**config.mk**
```make
export PLATFORM = ihp-sg13g2
export DESIGN_NAME = hazard_unit
export DESIGN_NICKNAME = d
export VERILOG_FILES = /design/src/rtl/pipeline_pkg.sv /design/src/rtl/hazard_longop_seq.sv /design/src/rtl/hazard_unit.sv
export SDC_FILE = /design/constraint.sdc
export NUM_CORES = 1
export LEC_CHECK = 0
export BUFFER_PORTS_ARGS = -buffer_cell sg13g2_buf_4
export CORE_AREA = 22 22 160 129
export DETAILED_ROUTE_END_ITERATION = 10
export DIE_AREA = 0 0 182 151
export GPL_TIMING_DRIVEN = 0
export HOLD_SLACK_MARGIN = 0.12
export PLACE_DENSITY = 0.81
export REMOVE_ABC_BUFFERS = 1
export SYNTH_ARGS = -nofsm -noshare
export SYNTH_HDL_FRONTEND = slang
export SYNTH_SLANG_ARGS = --single-unit
```
**constraint.sdc**
```tcl
create_clock -name clk -period 4.4 [get_ports clk]
set_input_delay 1.1 -clock clk [delete_from_list [all_inputs] [get_ports clk]]
set_output_delay 1.1 -clock clk [all_outputs]
set_load 0.05 [all_outputs]
```
**src/rtl/pipeline_pkg.sv**
```systemverilog
// Shared pipeline constants: forwarding selects, long-op FSM states and the
// operand-select helper used by the hazard unit.
package pipeline_pkg;

    localparam logic [1:0] FWD_RF = 2'b00;
    localparam logic [1:0] FWD_W  = 2'b01;
    localparam logic [1:0] FWD_M  = 2'b10;
    localparam logic [3:0] REG_PC = 4'd15;

    typedef enum logic {
        IDLE = 1'b0,
        BUSY = 1'b1
    } longop_state_e;

    // Memory stage wins over Writeback because it holds the newer value;
    // the PC register is never forwarded.
    function automatic logic [1:0] fwd_sel(
        input logic       rw_m,
        input logic [3:0] wa_m,
        input logic       rw_w,
        input logic [3:0] wa_w,
        input logic [3:0] ra
    );
        logic [1:0] sel;
        sel = FWD_RF;
        if (ra != REG_PC) begin
            if (rw_m && (wa_m == ra))
                sel = FWD_M;
            else if (rw_w && (wa_w == ra))
                sel = FWD_W;
        end
        return sel;
    endfunction

endpackage

```
**src/rtl/hazard_longop_seq.sv**
```systemverilog
// Sequencer for multi-cycle ALU ops held in Execute: stalls E for
// LONG_LATENCY-1 cycles and pulses LongDoneE in the final cycle.
module hazard_longop_seq
    import pipeline_pkg::*;
#(
    parameter int LONG_LATENCY = 4,
    parameter int CNT_W        = 3
) (
    input  logic clk,
    input  logic reset,
    input  logic LongOpE,
    output logic LongStall,
    output logic LongDoneE
);

    longop_state_e          state_q, state_d;
    logic [CNT_W-1:0]       cnt_q, cnt_d;

    always_ff @(posedge clk or negedge reset) begin
        if (!reset) begin
            state_q <= IDLE;
            cnt_q   <= '0;
        end else begin
            state_q <= state_d;
            cnt_q   <= cnt_d;
        end
    end

    always_comb begin
        state_d = state_q;
        cnt_d   = cnt_q;
        case (state_q)
            IDLE: begin
                if (LongOpE) begin
                    state_d = BUSY;
                    cnt_d   = CNT_W'(LONG_LATENCY - 2);
                end
            end
            BUSY: begin
                // LongOpE is deliberately not sampled here; the op in E owns the unit.
                if (cnt_q != '0)
                    cnt_d = cnt_q - CNT_W'(1);
                else
                    state_d = IDLE;
            end
            default: state_d = IDLE;
        endcase
    end

    always_comb begin
        LongStall = 1'b0;
        LongDoneE = 1'b0;
        case (state_q)
            IDLE: LongStall = LongOpE;
            BUSY: begin
                LongStall = (cnt_q != '0);
                LongDoneE = (cnt_q == '0);
            end
            default: ;
        endcase
    end

endmodule

```
**src/rtl/hazard_unit.sv**
```systemverilog
// Five-stage pipeline hazard unit: operand forwarding, load-use and long-op
// stalls, branch/PC-write flushes and saturating stall/flush counters.
module hazard_unit
    import pipeline_pkg::*;
#(
    parameter int LONG_LATENCY = 4,
    parameter int CNT_W        = 3,
    parameter int PERF_W       = 32
) (
    input  logic              clk,
    input  logic              reset,
    input  logic [3:0]        RA1D,
    input  logic [3:0]        RA2D,
    input  logic [3:0]        RA1E,
    input  logic [3:0]        RA2E,
    input  logic [3:0]        WA3E,
    input  logic [3:0]        WA3M,
    input  logic [3:0]        WA3W,
    input  logic              RegWriteM,
    input  logic              RegWriteW,
    input  logic              MemtoRegE,
    input  logic              PCSrcW,
    input  logic              PCWrPendingF,
    input  logic              BranchTakenE,
    input  logic              LongOpE,
    input  logic              PerfClear,
    output logic [1:0]        ForwardAE,
    output logic [1:0]        ForwardBE,
    output logic              StallF,
    output logic              StallD,
    output logic              StallE,
    output logic              FlushD,
    output logic              FlushE,
    output logic              FlushM,
    output logic              LongDoneE,
    output logic [PERF_W-1:0] StallCount,
    output logic [PERF_W-1:0] FlushCount
);

    logic              ld_stall;
    logic              long_stall;
    logic [PERF_W-1:0] stall_cnt_q, stall_cnt_d;
    logic [PERF_W-1:0] flush_cnt_q, flush_cnt_d;

    hazard_longop_seq #(
        .LONG_LATENCY (LONG_LATENCY),
        .CNT_W        (CNT_W)
    ) u_longop (
        .clk       (clk),
        .reset     (reset),
        .LongOpE   (LongOpE),
        .LongStall (long_stall),
        .LongDoneE (LongDoneE)
    );

    assign ForwardAE = fwd_sel(RegWriteM, WA3M, RegWriteW, WA3W, RA1E);
    assign ForwardBE = fwd_sel(RegWriteM, WA3M, RegWriteW, WA3W, RA2E);

    assign ld_stall = MemtoRegE && ((WA3E == RA1D) || (WA3E == RA2D));

    assign StallE = long_stall;
    assign StallD = ld_stall || long_stall;
    assign StallF = ld_stall || long_stall || PCWrPendingF;

    // A held Execute stage must not be bubbled; M takes the bubbles instead.
    assign FlushD = PCWrPendingF || PCSrcW || BranchTakenE;
    assign FlushE = (ld_stall || BranchTakenE) && !long_stall;
    assign FlushM = long_stall;

    always_comb begin
        stall_cnt_d = stall_cnt_q;
        flush_cnt_d = flush_cnt_q;
        if (PerfClear) begin
            stall_cnt_d = '0;
            flush_cnt_d = '0;
        end else begin
            if (StallD && !(&stall_cnt_q))
                stall_cnt_d = stall_cnt_q + PERF_W'(1);
            if (FlushE && !(&flush_cnt_q))
                flush_cnt_d = flush_cnt_q + PERF_W'(1);
        end
    end

    always_ff @(posedge clk or negedge reset) begin
        if (!reset) begin
            stall_cnt_q <= '0;
            flush_cnt_q <= '0;
        end else begin
            stall_cnt_q <= stall_cnt_d;
            flush_cnt_q <= flush_cnt_d;
        end
    end

    assign StallCount = stall_cnt_q;
    assign FlushCount = flush_cnt_q;

endmodule

```
==> results of run 1 <==
==> sequential cells by signal, summed over array words and instances, names as in the netlist <==
register	flops
FlushCount	32
StallCount	32
u_longop.cnt_q	3
u_longop.state_q	1
==> metrics by stage <==
| stage | hold slack (ns) | area, µm² | utilization, % | worst slack, ns | total power, W |
|---|---|---|---|---|---|
| 5_1_grt | 0.291 | 9800 | 67.2 | 0.789 | 0.00173 |
| 4_1_cts | 0.277 | 9800 | 67.2 | 0.874 | 0.00168 |
| 6_report | 0.273 | 9800 | 67.2 | 0.869 | 0.00167 |
| 3_5_place_dp | 0.267 | 9340 | 64.1 | 0.882 | 0.00122 |
| 3_3_place_gp | 0.264 | 9060 | 62.2 | 0.765 | 0.00119 |
| 2_1_floorplan | 0.253 | 7440 | - | 1.22 | 0.00107 |
==> kinds of logic after synthesis <==
kind of cell | synth area share, %
multiplexers | 6.36
flip-flops | 43.2
buffers and inverters | 5.70
XOR/XNOR | 4.90
AO/OA/AOI/OAI | 10.5
AND/OR/NAND/NOR | 29.3
==> placed cells by master (no fill, tap or decap), types with 3 or more instances in the layout <==
cell	n
sg13g2_and2_1	11
sg13g2_inv_1	44
sg13g2_xor2_1	3
sg13g2_a21o_1	10
sg13g2_or3_1	12
sg13g2_a221oi_1	7
sg13g2_o21ai_1	27
sg13g2_nor4_1	3
sg13g2_nand3_1	35
sg13g2_nor2b_1	28
sg13g2_nand3b_1	8
sg13g2_nand2_1	19
sg13g2_dfrbpq_1	68
sg13g2_xnor2_1	23
sg13g2_buf_8	16
sg13g2_or2_1	4
sg13g2_nand4_1	27
sg13g2_buf_4	113
sg13g2_and4_1	7
sg13g2_and3_1	7
sg13g2_nor3_1	18
sg13g2_buf_1	38
sg13g2_mux2_1	27
sg13g2_a21oi_1	33
sg13g2_nor4_2	3
sg13g2_or4_1	3
sg13g2_nor2_1	43
sg13g2_nand2b_1	5
==> report_power, final <==
| part | total (W) | internal [W] | switching, W |
|---|---|---|---|
| registers | 0.000897 | 0.000873 | 0.0000238 |
| logic | 0.000317 | 0.000113 | 0.000204 |
| clock network | 0.000458 | 0.000282 | 0.000176 |
==> cell type report <==
class | instances | area [µm²]
fillers | 718 | 4780
flip-flops and latches | 68 | 3330
repair buffers | 150 | 1900
inverters | 32 | 174
multi-input cells | 367 | 3930
clock buffers | 17 | 392
clock inverters | 12 | 65.3
==> worst max path at each step <==
| stage | from | endpoint | slack [ns] | cells past startpoint |
|---|---|---|---|---|
| 2_1_floorplan | WA3E[2] | StallD | 1.22 | 5 |
| 3_3_place_gp | WA3E[2] | StallD | 0.76 | 7 |
| 3_5_place_dp | WA3E[0] | StallD | 0.88 | 8 |
| 4_1_cts | WA3E[0] | StallD | 0.87 | 8 |
| 5_1_grt | WA3E[3] | StallD | 0.79 | 8 |
| 6_report | WA3E[3] | StallD | 0.87 | 8 |
==> routing by layer <==
metal   GRT usage [%]  part of all wire, %  up-vias
Metal2           24.0                   55     1858
Metal5              0                 0.14        -
Metal3           12.5                   40      128
Metal1              -                    -     2094
Metal4         0.0687                  4.1        3
==> impl_summary.log, run 1 <==
[metrics] CP cell instances: buf_4, xnor2_1, nand4_1, a21o_1, and2_1, buf_1, inv_1, buf_4
[metrics] Metal2 WL: 9.73 mm
[metrics] pin count of the biggest net entering global routing: 17
[metrics] Setup crit end kind: output port
[metrics] Yosys Warn Count: 1
[metrics] count of buffering cells on the critical path with inverters included: 4
[metrics] Synth cell types: 32
[metrics] critical-path cell with the highest stage delay: sg13g2_a21o_1
[metrics] cell type contributing the most total cell area after synthesis: sg13g2_dfrbpq_1
[metrics] final cell count without fillers: 646
[metrics] GR Util All Layers: 8.71%
[metrics] share of cells above drive strength 1: between 20% and 30%
[metrics] startpoint of the lowest-slack hold path: u_longop.cnt_q[2]$_DFFE_PN0P_
[metrics] Clock Skew: 0.00435 ns
[metrics] fin crit period: 3.53 ns
[metrics] top cells by area, synth: sg13g2_dfrbpq_1 43%, sg13g2_mux2_1 6.4%, sg13g2_xnor2_1 4.3%, sg13g2_nand3_1 4.1%, sg13g2_nor2_1 4.1%
[metrics] result of the run: finished with violations
[metrics] startpoint class of the critical path: input pin
[metrics] CTS max path bufs: 2
[metrics] area share of the largest cell type after synthesis: 43.2%
[metrics] die span in y: 151 µm
[metrics] critical-path maximum fanout: 8
[metrics] Final #Nets: 674
[metrics] Starting Density: 52.8%
[metrics] post-DR wirelength/cell: between 20 and 30 µm
[metrics] headroom to the max-slew limit: 82.0%
[metrics] unrepaired setup endpoints after global routing: no
[metrics] core area: approximately 0.015 mm²
[metrics] Min-Delay Endpoint: u_longop.cnt_q[2]$_DFFE_PN0P_
[metrics] CTS H-tree depth: 4
[metrics] CP most frequent cell: sg13g2_buf_4
[metrics] clock-pin slew on the worst setup and hold paths: 0.03 ns
[metrics] number of global-route vias before repair: ~4,100
[metrics] capturing point of the worst reg2reg path: FlushCount[28]$_DFFE_PN0P_
[metrics] number of max-cap violations: 0
[metrics] buffers inserted during post-CTS setup optimization: 0
[metrics] Area growth syn-to-layout: 27.2%
[metrics] die area: 0.0275 mm²
[metrics] number of I/O pins: 113
[metrics] TritonCTS clock tree: built
[metrics] Power Dens Cells: 171 mW/mm²
[metrics] netlist area before placement: 0.00770 mm²
[metrics] via-per-instance ratio: 6.32
[metrics] total of buffers placed on input and output ports: ~110
[metrics] flop2flop setup slack: 2.33 ns
[metrics] number of instances resized during post-cts repair: 0
[metrics] DRC violations left: 0
[metrics] most numerous cell in the Yosys netlist: sg13g2_dfrbpq_1
[metrics] tap cell count: 0
[metrics] number of instances in the synthesized netlist: approximately 500
[metrics] hold buffer count at cts: 0
[metrics] total count of max-transition violations in the final report: 0
[metrics] placement row count: 28
[metrics] post-route fraction of the period consumed by the critical path: 80.2%
[metrics] via total after detailed routing: 4,083
[metrics] sum of Metal3 wire segment lengths after detailed routing: 7.10 mm
[metrics] Placed Instances: a little over 600
[metrics] initial antenna violation count: 0
[metrics] cell types with the highest counts after synthesis: 68 x sg13g2_dfrbpq_1, 43 x sg13g2_nor2_1, 35 x sg13g2_nand3_1
[metrics] post-synthesis register bit count: 68
[metrics] Seq/Total Area, Yosys: 43.2%
[metrics] Routed Wire Length: roughly 18 mm
[metrics] summed negative setup slack over all endpoints: 0 ns
[metrics] routability congestion estimate: approximately 0.52
[metrics] worst hold path cell count: 1
[metrics] Detail Route Antenna Nets: 0
[metrics] worst vdd ir: between 0.003 and 0.004 V
[metrics] drt initial violations: 290
[metrics] clock network latency to the later pin of the worst-skew pair: approximately 0.33 ns
[metrics] final setup fails: 0
[metrics] fmax: roughly 280 MHz
[metrics] TritonCTS Sinks: 68
[metrics] Reg-to-Reg Start: FlushCount[0]$_DFFE_PN0P_
[metrics] clock root buffer master: sg13g2_buf_4
[metrics] largest delay contributor family on the critical path: buffers and inverters
[metrics] Post-synth top flop: sg13g2_dfrbpq_1
[metrics] actual slew at the worst max-slew pin: 0.451 ns
[metrics] data arrival time of the critical path: around 2.4 ns
[metrics] mean instance size in the synthesized netlist: 15.5 µm²
[metrics] classification of the worst setup path: input pin to output port
[metrics] global-route congestion overflow total: 0
[metrics] violations in the final reports: fanout limit
[metrics] number of CTS-inserted buffers: 17
[metrics] stage delay of the slowest cell on the critical path: between 0.2 and 0.3 ns
[metrics] final HPWL from detailed placement: 14.2 mm
[metrics] drt pass-1 iters: 4
[metrics] Pleak: roughly 360 nW
[metrics] classification of the worst-slack hold path: register to register
[metrics] Worst EP required: ~3.3 ns
[metrics] width of the die: 182 µm
[metrics] routed length on Metal4: slightly above 700 µm
[metrics] global-route wire length before repair: 27.5 mm
[metrics] Hold Vio Cnt, Final: 0
[metrics] Register-to-Register Path Depth: 8
[metrics] pins over their fanout limit: 1
[metrics] diodes inserted: 0
No activity file was read; power rests on OpenSTA's default activity.
==> inputs of run 2 (changes only) <==
--- a/config.mk
+++ b/config.mk
@@ -6,12 +6,12 @@
 export NUM_CORES = 1
 export LEC_CHECK = 0
 export BUFFER_PORTS_ARGS = -buffer_cell sg13g2_buf_4
-export CORE_AREA = 22 22 160 129
+export CORE_AREA = 22 22 167 134
 export DETAILED_ROUTE_END_ITERATION = 10
-export DIE_AREA = 0 0 182 151
+export DIE_AREA = 0 0 189 156
 export GPL_TIMING_DRIVEN = 0
 export HOLD_SLACK_MARGIN = 0.12
-export PLACE_DENSITY = 0.81
+export PLACE_DENSITY = 0.78
 export REMOVE_ABC_BUFFERS = 1
 export SYNTH_ARGS = -nofsm -noshare
 export SYNTH_HDL_FRONTEND = slang
==> constraint.sdc (replaced) <==
create_clock -name clk -period 2.86 [get_ports clk]
set_input_delay 0.715 -clock clk [delete_from_list [all_inputs] [get_ports clk]]
set_output_delay 0.715 -clock clk [all_outputs]
set_load 0.05 [all_outputs]
==> run 2 against run 1 <==
  * The run still ends with fanout limit unresolved
  * Hold slack worse by 0.0014 ns
  * Global-route usage is 0.49 points lower
  * Worst setup slack worse by 0.70 ns
  * Flip-flop and latch count stayed put
  * Non-clock buffer count is 1 higher
==> impl_summary.log, run 2 (synthesis gave the netlist of run 1 again) <==
[metrics] Routed Wire Length: 17.7 mm (was 17.6 mm)
[metrics] die area: 0.0295 mm² (was 0.0275 mm²)
[metrics] fin crit period: 2.69 ns
[metrics] Detail Route Antenna Nets: 0 (unchanged)
[metrics] Worst EP required: 2.14 ns (was 3.30 ns)
[metrics] Register-to-Register Path Depth: 7 (was 8)
[metrics] number of max-cap violations: 0 (unchanged)
[metrics] drt pass-1 iters: 4 (unchanged)
[metrics] width of the die: 189 µm (was 182 µm)
[metrics] TritonCTS Sinks: 68 (unchanged)
[metrics] startpoint class of the critical path: input pin (unchanged)
[metrics] final HPWL from detailed placement: 14.2 mm (about the same)
[metrics] final cell count without fillers: 647 (was 646)
[metrics] diodes inserted: 0 (unchanged)
[metrics] classification of the worst setup path: input pin to output port (unchanged)
[metrics] worst vdd ir: 0.00380 V (was 0.00304 V)
[metrics] via-per-instance ratio: 6.27 (was 6.32)
[metrics] hold buffer count at cts: 0 (unchanged)
[metrics] count of buffering cells on the critical path with inverters included: 4 (unchanged)
[metrics] CP most frequent cell: sg13g2_buf_4 (unchanged)
[metrics] critical-path maximum fanout: 8 (unchanged)
[metrics] Setup crit end kind: output port (unchanged)
[metrics] data arrival time of the critical path: 1.98 ns (was 2.43 ns)
[metrics] CP cell instances: buf_4, xnor2_1, nand4_1, a21o_2, and2_1, buf_1, inv_1, buf_4 (was buf_4, xnor2_1, nand4_1, a21o_1, and2_1, buf_1, inv_1, buf_4)
[metrics] overall power: 0.00305 W (was 0.00167 W)
[metrics] violations in the final reports: fanout limit (unchanged)
[metrics] footprint of the multi-input gates: 0.00394 mm² (was 0.00393 mm²)
[metrics] placement row count: 29 (was 28)
[metrics] total of buffers placed on input and output ports: 112 (unchanged)
[metrics] worst hold path cell count: 1 (unchanged)
[metrics] initial antenna violation count: 0 (unchanged)
[metrics] pins over their fanout limit: 1 (unchanged)
[metrics] tap cell count: 0 (unchanged)
[metrics] via total after detailed routing: 4,055 (was 4,083)
[metrics] Clock Skew: 0.00436 ns (was 0.00435 ns)
[metrics] Hold Vio Cnt, Final: 0 (unchanged)
[metrics] final setup fails: 0 (unchanged)
[metrics] post-route fraction of the period consumed by the critical path: 94.1%
[metrics] unrepaired setup endpoints after global routing: no (unchanged)
[metrics] highest-count cells in the layout ignoring fill and taps: 113 x sg13g2_buf_4, 68 x sg13g2_dfrbpq_1, 44 x sg13g2_inv_1 (unchanged)
[metrics] CTS H-tree depth: 4 (unchanged)
[metrics] drt initial violations: 275 (was 290)
[metrics] smallest hold slack: 0.272 ns (was 0.273 ns)
[metrics] DRC violations left: 0 (unchanged)
[metrics] routed length on Metal4: 629 µm (was 725 µm)
[metrics] result of the run: finished with violations (unchanged)
[metrics] critical-path cell with the highest stage delay: sg13g2_a21o_2 (was sg13g2_a21o_1)
[metrics] pin count of the biggest net entering global routing: 17 (unchanged)
[metrics] Final #Nets: 675 (was 674)
[metrics] share of cells above drive strength 1: 21.0% (was 20.7%)
[metrics] classification of the worst-slack hold path: register to register (unchanged)
[metrics] DP Area: 0.00934 mm² (unchanged)
[metrics] Layout Utilization: 64.2% (was 67.2%)
[metrics] clock root buffer master: sg13g2_buf_8 (was sg13g2_buf_4)
[metrics] TritonCTS clock tree: built (unchanged)
[metrics] global-route congestion overflow total: 0 (unchanged)
[metrics] number of global-route vias before repair: 4,082 (was 4,089)
[metrics] post-DR wirelength/cell: 27.3 µm (was 27.2 µm)
[metrics] stage delay of the slowest cell on the critical path: 0.26 ns (was 0.27 ns)
[metrics] Power Dens Cells: 300 mW/mm² (was 171 mW/mm²)
[metrics] Area growth syn-to-layout: 32.0% (was 27.2%)
[metrics] Metal2 WL: 9.14 mm (was 9.73 mm)
[metrics] register area: 0.00333 mm² (unchanged)
[metrics] die span in y: 156 µm (was 151 µm)
[metrics] routability congestion estimate: 0.585 (was 0.517)
[metrics] Crit path depth: 8 (unchanged)
[metrics] headroom to the max-slew limit: 80.2% (was 82.0%)
[metrics] sum of Metal3 wire segment lengths after detailed routing: 7.89 mm (was 7.10 mm)
[metrics] Pleak: 435 nW (was 364 nW)
[metrics] number of I/O pins: 113 (unchanged)
[metrics] number of CTS-inserted buffers: 17 (unchanged)
[metrics] CTS max path bufs: 2 (unchanged)
[metrics] count of fill cells added during filler insertion: 777 (was 718)
[metrics] fmax: about 370 MHz
[metrics] core area: 0.0158 mm² (was 0.0146 mm²)
[metrics] actual slew at the worst max-slew pin: 0.497 ns (was 0.451 ns)
[metrics] clock-pin slew on the worst setup and hold paths: 0.03 ns (about the same)
[metrics] post-route cell area: 0.0102 mm² (was 0.00980 mm²)
[metrics] most common library cell in the layout ignoring fill and taps: sg13g2_buf_4 (unchanged)
[metrics] Placed Instances: 617 (unchanged)
[metrics] clock network latency to the later pin of the worst-skew pair: 0.29 ns (was 0.33 ns)
[metrics] largest delay contributor family on the critical path: buffers and inverters (unchanged)
[metrics] GR Util All Layers: 8.23% (was 8.71%)
[metrics] total count of max-transition violations in the final report: 0 (unchanged)
[metrics] global-route wire length before repair: 28.0 mm (was 27.5 mm)
[metrics] Starting Density: 48.6% (was 52.8%)
run 2: changes by cell type in the layout (fill, tap and decap cells not counted):
cell           before  now
sg13g2_buf_16       0   16
sg13g2_a21o_1      10    9
sg13g2_buf_8       16    1
sg13g2_a21o_2       0    1
run 2: worst reg2reg max path, stage delays in order, from the launching register on:
cell             delay (ns)
sg13g2_dfrbpq_1        0.26
sg13g2_nand4_1         0.29
sg13g2_nor4_1          0.39
sg13g2_and3_1          0.20
sg13g2_a22oi_1         0.15
sg13g2_buf_1           0.19
sg13g2_nor3_1          0.13
sg13g2_mux2_1          0.19
run 2: metal layers:
layer	vias to the layer above	part of all wire, %	GRT usage, %
Metal4	0	3.6	0
Metal3	91	45	12.6
Metal2	1869	52	21.5
Metal5	-	0	0
Metal1	2095	-	-
run 2: metrics by stage:
step,TNS [ns],setup slack (ns)
finish,0,0.169
detailed placement,0,0.0942
floorplan,0,0.455
global placement,-0.0150,-0.0150
CTS,0,0.0899
global route,0,0.0123
run 2: worst paths after layout:
kind | start | to | slack, ns
hold reg to reg | u_longop.cnt_q[2]$_DFFE_PN0P_ | u_longop.cnt_q[2]$_DFFE_PN0P_ | 0.27
setup / recovery | WA3E[1] | StallD | 0.17
hold / removal | u_longop.cnt_q[2]$_DFFE_PN0P_ | u_longop.cnt_q[2]$_DFFE_PN0P_ | 0.27
min in group asynchronous | reset | StallCount[16]$_DFFE_PN0P_ | 0.97
setup reg to reg | FlushCount[0]$_DFFE_PN0P_ | FlushCount[26]$_DFFE_PN0P_ | 0.95
max in group asynchronous | reset | StallCount[2]$_DFFE_PN0P_ | 1.31
run 2: power by group:
group | switching (W) | internal (W) | total [W]
clock | 0.000338 | 0.000847 | 0.00119
sequential | 0.0000354 | 0.00135 | 0.00138
combinational | 0.000309 | 0.000175 | 0.000484
total | 0.000683 | 0.00237 | 0.00305
run 2: final cells by class:
cell class	instances	area share, %
Inverter	32	1.71
Clock buffer	17	7.37
Multi-Input combinational cell	367	38.7
Sequential cell	68	32.8
Timing Repair Buffer	151	18.8
Clock inverter	12	0.642
run 2: repair_timing:
| action | CTS | global route |
|---|---|---|
| gates resized for setup | 0 | 1 |
| endpoints found under the setup margin | 0 | 1 |
| setup buffers | 0 | 1 |
==> inputs of run 3 (changes only) <==
--- a/config.mk
+++ b/config.mk
@@ -11,7 +11,7 @@
 export DIE_AREA = 0 0 189 156
 export GPL_TIMING_DRIVEN = 0
 export HOLD_SLACK_MARGIN = 0.12
-export PLACE_DENSITY = 0.78
+export PLACE_DENSITY = 0.85
 export REMOVE_ABC_BUFFERS = 1
 export SYNTH_ARGS = -nofsm -noshare
 export SYNTH_HDL_FRONTEND = slang
==> run 3 against run 2 <==
  * The run still ends with fanout limit unresolved
  * Die area stayed put
  * Final area hardly changed
  * Via count hardly changed
  * Flip-flop and latch count stayed put
  * Register-to-register slack hardly changed
  * Clock power hardly changed
  * Fmax is 1.5% lower
  * Hold slack better by 0.0032 ns
  * Critical path type unchanged
  * Critical endpoint unchanged
  * Largest power group unchanged
==> impl_summary.log, run 3 (synthesis gave the netlist of run 1 again) <==
[metrics] result of the run: finished with violations (unchanged)
[metrics] violations in the final reports: fanout limit (unchanged)
[metrics] critical-path maximum fanout: 8 (unchanged)
[metrics] TritonCTS Sinks: 68 (unchanged)
[metrics] Hold Vio Cnt, Final: 0 (unchanged)
[metrics] placement row count: 29 (unchanged)
[metrics] total count of max-transition violations in the final report: 0 (unchanged)
[metrics] via total after detailed routing: 4,059 (was 4,055)
[metrics] number of CTS-inserted buffers: 17 (unchanged)
[metrics] Detail Route Antenna Nets: 0 (unchanged)
[metrics] total net switching power: 0.000705 W (was 0.000683 W)
[metrics] clock-pin slew on the worst setup and hold paths: 0.03 ns (about the same)
[metrics] Routed Wire Length: 17.9 mm (was 17.7 mm)
[metrics] classification of the worst-slack hold path: register to register (unchanged)
[metrics] Final #Nets: 674 (was 675)
[metrics] DP Area: 0.00933 mm² (was 0.00934 mm²)
[metrics] final HPWL from detailed placement: 14.3 mm (was 14.2 mm)
[metrics] pins over their fanout limit: 1 (unchanged)
[metrics] total of buffers placed on input and output ports: 112 (unchanged)
[metrics] fmax: 366 MHz (was 372 MHz)
[metrics] stage delay of the slowest cell on the critical path: 0.26 ns (about the same)
[metrics] DP Worst Slack: 0.0731 ns (was 0.0942 ns)
[metrics] fraction of power consumed by the clock network: 39.1% (was 38.9%)
[metrics] flop2flop setup slack: 0.94 ns (was 0.95 ns)
[metrics] count of buffering cells on the critical path with inverters included: 4 (unchanged)
[metrics] via-per-instance ratio: 6.28 (was 6.27)
[metrics] Placed Instances: 616 (was 617)
[metrics] highest-count cells in the layout ignoring fill and taps: 113 x sg13g2_buf_4, 68 x sg13g2_dfrbpq_1, 44 x sg13g2_inv_1 (unchanged)
[metrics] clock root buffer master: sg13g2_buf_8 (unchanged)
[metrics] CTS H-tree depth: 4 (unchanged)
[metrics] Worst EP required: 2.14 ns (about the same)
[metrics] critical-path cell with the highest stage delay: sg13g2_a21o_2 (unchanged)
[metrics] final cell count without fillers: 646 (was 647)
[metrics] data arrival time of the critical path: 2.02 ns (was 1.98 ns)
[metrics] fin crit period: 2.73 ns (was 2.69 ns)
[metrics] pin count of the biggest net entering global routing: 17 (unchanged)
[metrics] drt pass-1 iters: 4 (unchanged)
[metrics] part of the total power dissipated in sequential elements: 44.9% (was 45.3%)
[metrics] drt initial violations: 285 (was 275)
[metrics] CTS max path bufs: 2 (unchanged)
[metrics] global-route wire length before repair: 28.0 mm (about the same)
[metrics] Final WS setup: 0.129 ns (was 0.169 ns)
[metrics] post-DR wirelength/cell: 27.6 µm (was 27.3 µm)
[metrics] combinational group share of total power: 16.0% (was 15.9%)
[metrics] tap cell count: 0 (unchanged)
[metrics] width of the die: 189 µm (unchanged)
[metrics] headroom to the max-slew limit: 80.7% (was 80.2%)
[metrics] actual slew at the worst max-slew pin: 0.483 ns (was 0.497 ns)
[metrics] initial antenna violation count: 0 (unchanged)
[metrics] Clock Skew: 0.00354 ns (was 0.00436 ns)
[metrics] final setup fails: 0 (unchanged)
[metrics] clock network latency to the later pin of the worst-skew pair: 0.29 ns (about the same)
[metrics] unrepaired setup endpoints after global routing: no (unchanged)
[metrics] Power Dens Cells: 302 mW/mm² (was 300 mW/mm²)
[metrics] most common library cell in the layout ignoring fill and taps: sg13g2_buf_4 (unchanged)
[metrics] Setup crit end kind: output port (unchanged)
[metrics] diodes inserted: 0 (unchanged)
[metrics] global-route congestion overflow total: 0 (unchanged)
[metrics] hold buffer count at cts: 0 (unchanged)
[metrics] classification of the worst setup path: input pin to output port (unchanged)
[metrics] post-route fraction of the period consumed by the critical path: 95.5% (was 94.1%)
[metrics] Internal Pwr Total: 0.00237 W (about the same)
[metrics] post-route cell area: 0.0102 mm² (about the same)
[metrics] die area: 0.0295 mm² (unchanged)
[metrics] TritonCTS clock tree: built (unchanged)
[metrics] count of fill cells added during filler insertion: 787 (was 777)
[metrics] core area: 0.0158 mm² (unchanged)
[metrics] GR Util All Layers: 8.28% (was 8.23%)
[metrics] Area growth syn-to-layout: 31.9% (was 32.0%)
[metrics] CP cell instances: buf_4, xnor2_1, nand4_1, a21o_2, and2_1, buf_1, inv_1, buf_4 (unchanged)
[metrics] Layout Utilization: 64.2% (about the same)
[metrics] Starting Density: 48.6% (unchanged)
[metrics] routability congestion estimate: 0.576 (was 0.585)
[metrics] worst vdd ir: 0.0110 V (was 0.00380 V)
[metrics] number of I/O pins: 113 (unchanged)
[metrics] Pleak: 433 nW (was 435 nW)
[metrics] DRC violations left: 0 (unchanged)
[metrics] largest delay contributor family on the critical path: buffers and inverters (unchanged)
[metrics] number of global-route vias before repair: 4,060 (was 4,082)
[metrics] share of total power consumed by net switching: 22.9% (was 22.4%)
[metrics] die span in y: 156 µm (unchanged)
[metrics] number of max-cap violations: 0 (unchanged)
[metrics] CP most frequent cell: sg13g2_buf_4 (unchanged)
[metrics] share of cells above drive strength 1: 21.1% (was 21.0%)
[metrics] startpoint class of the critical path: input pin (unchanged)
run 3: changes by cell type in the layout (fill, tap and decap cells not counted):
cell	before	now
sg13g2_buf_1	38	37
run 3: power by group through the flow:
stage / clock [W] / combinational (W) / sequential (W)
3_5_place_dp: 0 / 0.000491 / 0.00139
6_report: 0.00120 / 0.000490 / 0.00138
5_1_grt: 0.00125 / 0.000529 / 0.00138
3_3_place_gp: 0 / 0.000445 / 0.00139
4_1_cts: 0.00121 / 0.000492 / 0.00138
2_1_floorplan: 0 / 0.000235 / 0.00142
run 3: timing repair:
item	CTS	global route
setup endpoints to repair	0	1
gates resized for setup	0	1
setup buffers	0	1
run 3: layer usage:
layer / vias to the layer above / routed length [µm] / track usage (%)
Metal1: 2091 / - / -
Metal2: 1844 / 9270 / 21.5
Metal3: 124 / 7950 / 12.7
Metal4: 0 / 629 / 0.0467
Metal5: - / 0 / 0
run 3: area by class of cell:
cell class	instances	area [µm²]	area share, %
clock buffers	17	749	7.37
clock inverters	12	65.3	0.643
inverters	32	174	1.71
multi-input cells	367	3940	38.7
flip-flops and latches	68	3330	32.8
repair buffers	150	1910	18.8
run 3: path summary, 6_finish.rpt:
check                                              startpoint                       endpoint  cells past startpoint
worst max register to register      FlushCount[0]$_DFFE_PN0P_     FlushCount[26]$_DFFE_PN0P_                      7
min in group asynchronous                               reset     FlushCount[29]$_DFFE_PN0P_                      2
worst max-delay path                                  WA3E[2]                         StallD                      8
worst min register to register  u_longop.cnt_q[2]$_DFFE_PN0P_  u_longop.cnt_q[2]$_DFFE_PN0P_                      1
max in group asynchronous                               reset      FlushCount[2]$_DFFE_PN0P_                      4
worst min-delay path            u_longop.cnt_q[2]$_DFFE_PN0P_  u_longop.cnt_q[2]$_DFFE_PN0P_                      1
run 3: per-stage QoR:
stage	power, W	TNS, ns	hold slack, ns
3_5_place_dp	0.00188	0	0.269
5_1_grt	0.00316	0	0.282
3_3_place_gp	0.00183	-0.0480	0.264
4_1_cts	0.00309	0	0.278
6_report	0.00307	0	0.275
2_1_floorplan	0.00165	0	0.253
run 3: worst register-to-register path, stage by stage (launching register included):
cell             delay [ns]
sg13g2_dfrbpq_1        0.27
sg13g2_nand4_1         0.30
sg13g2_nor4_1          0.38
sg13g2_and3_1          0.20
sg13g2_a22oi_1         0.15
sg13g2_buf_1           0.19
sg13g2_nor3_1          0.13
sg13g2_mux2_1          0.18
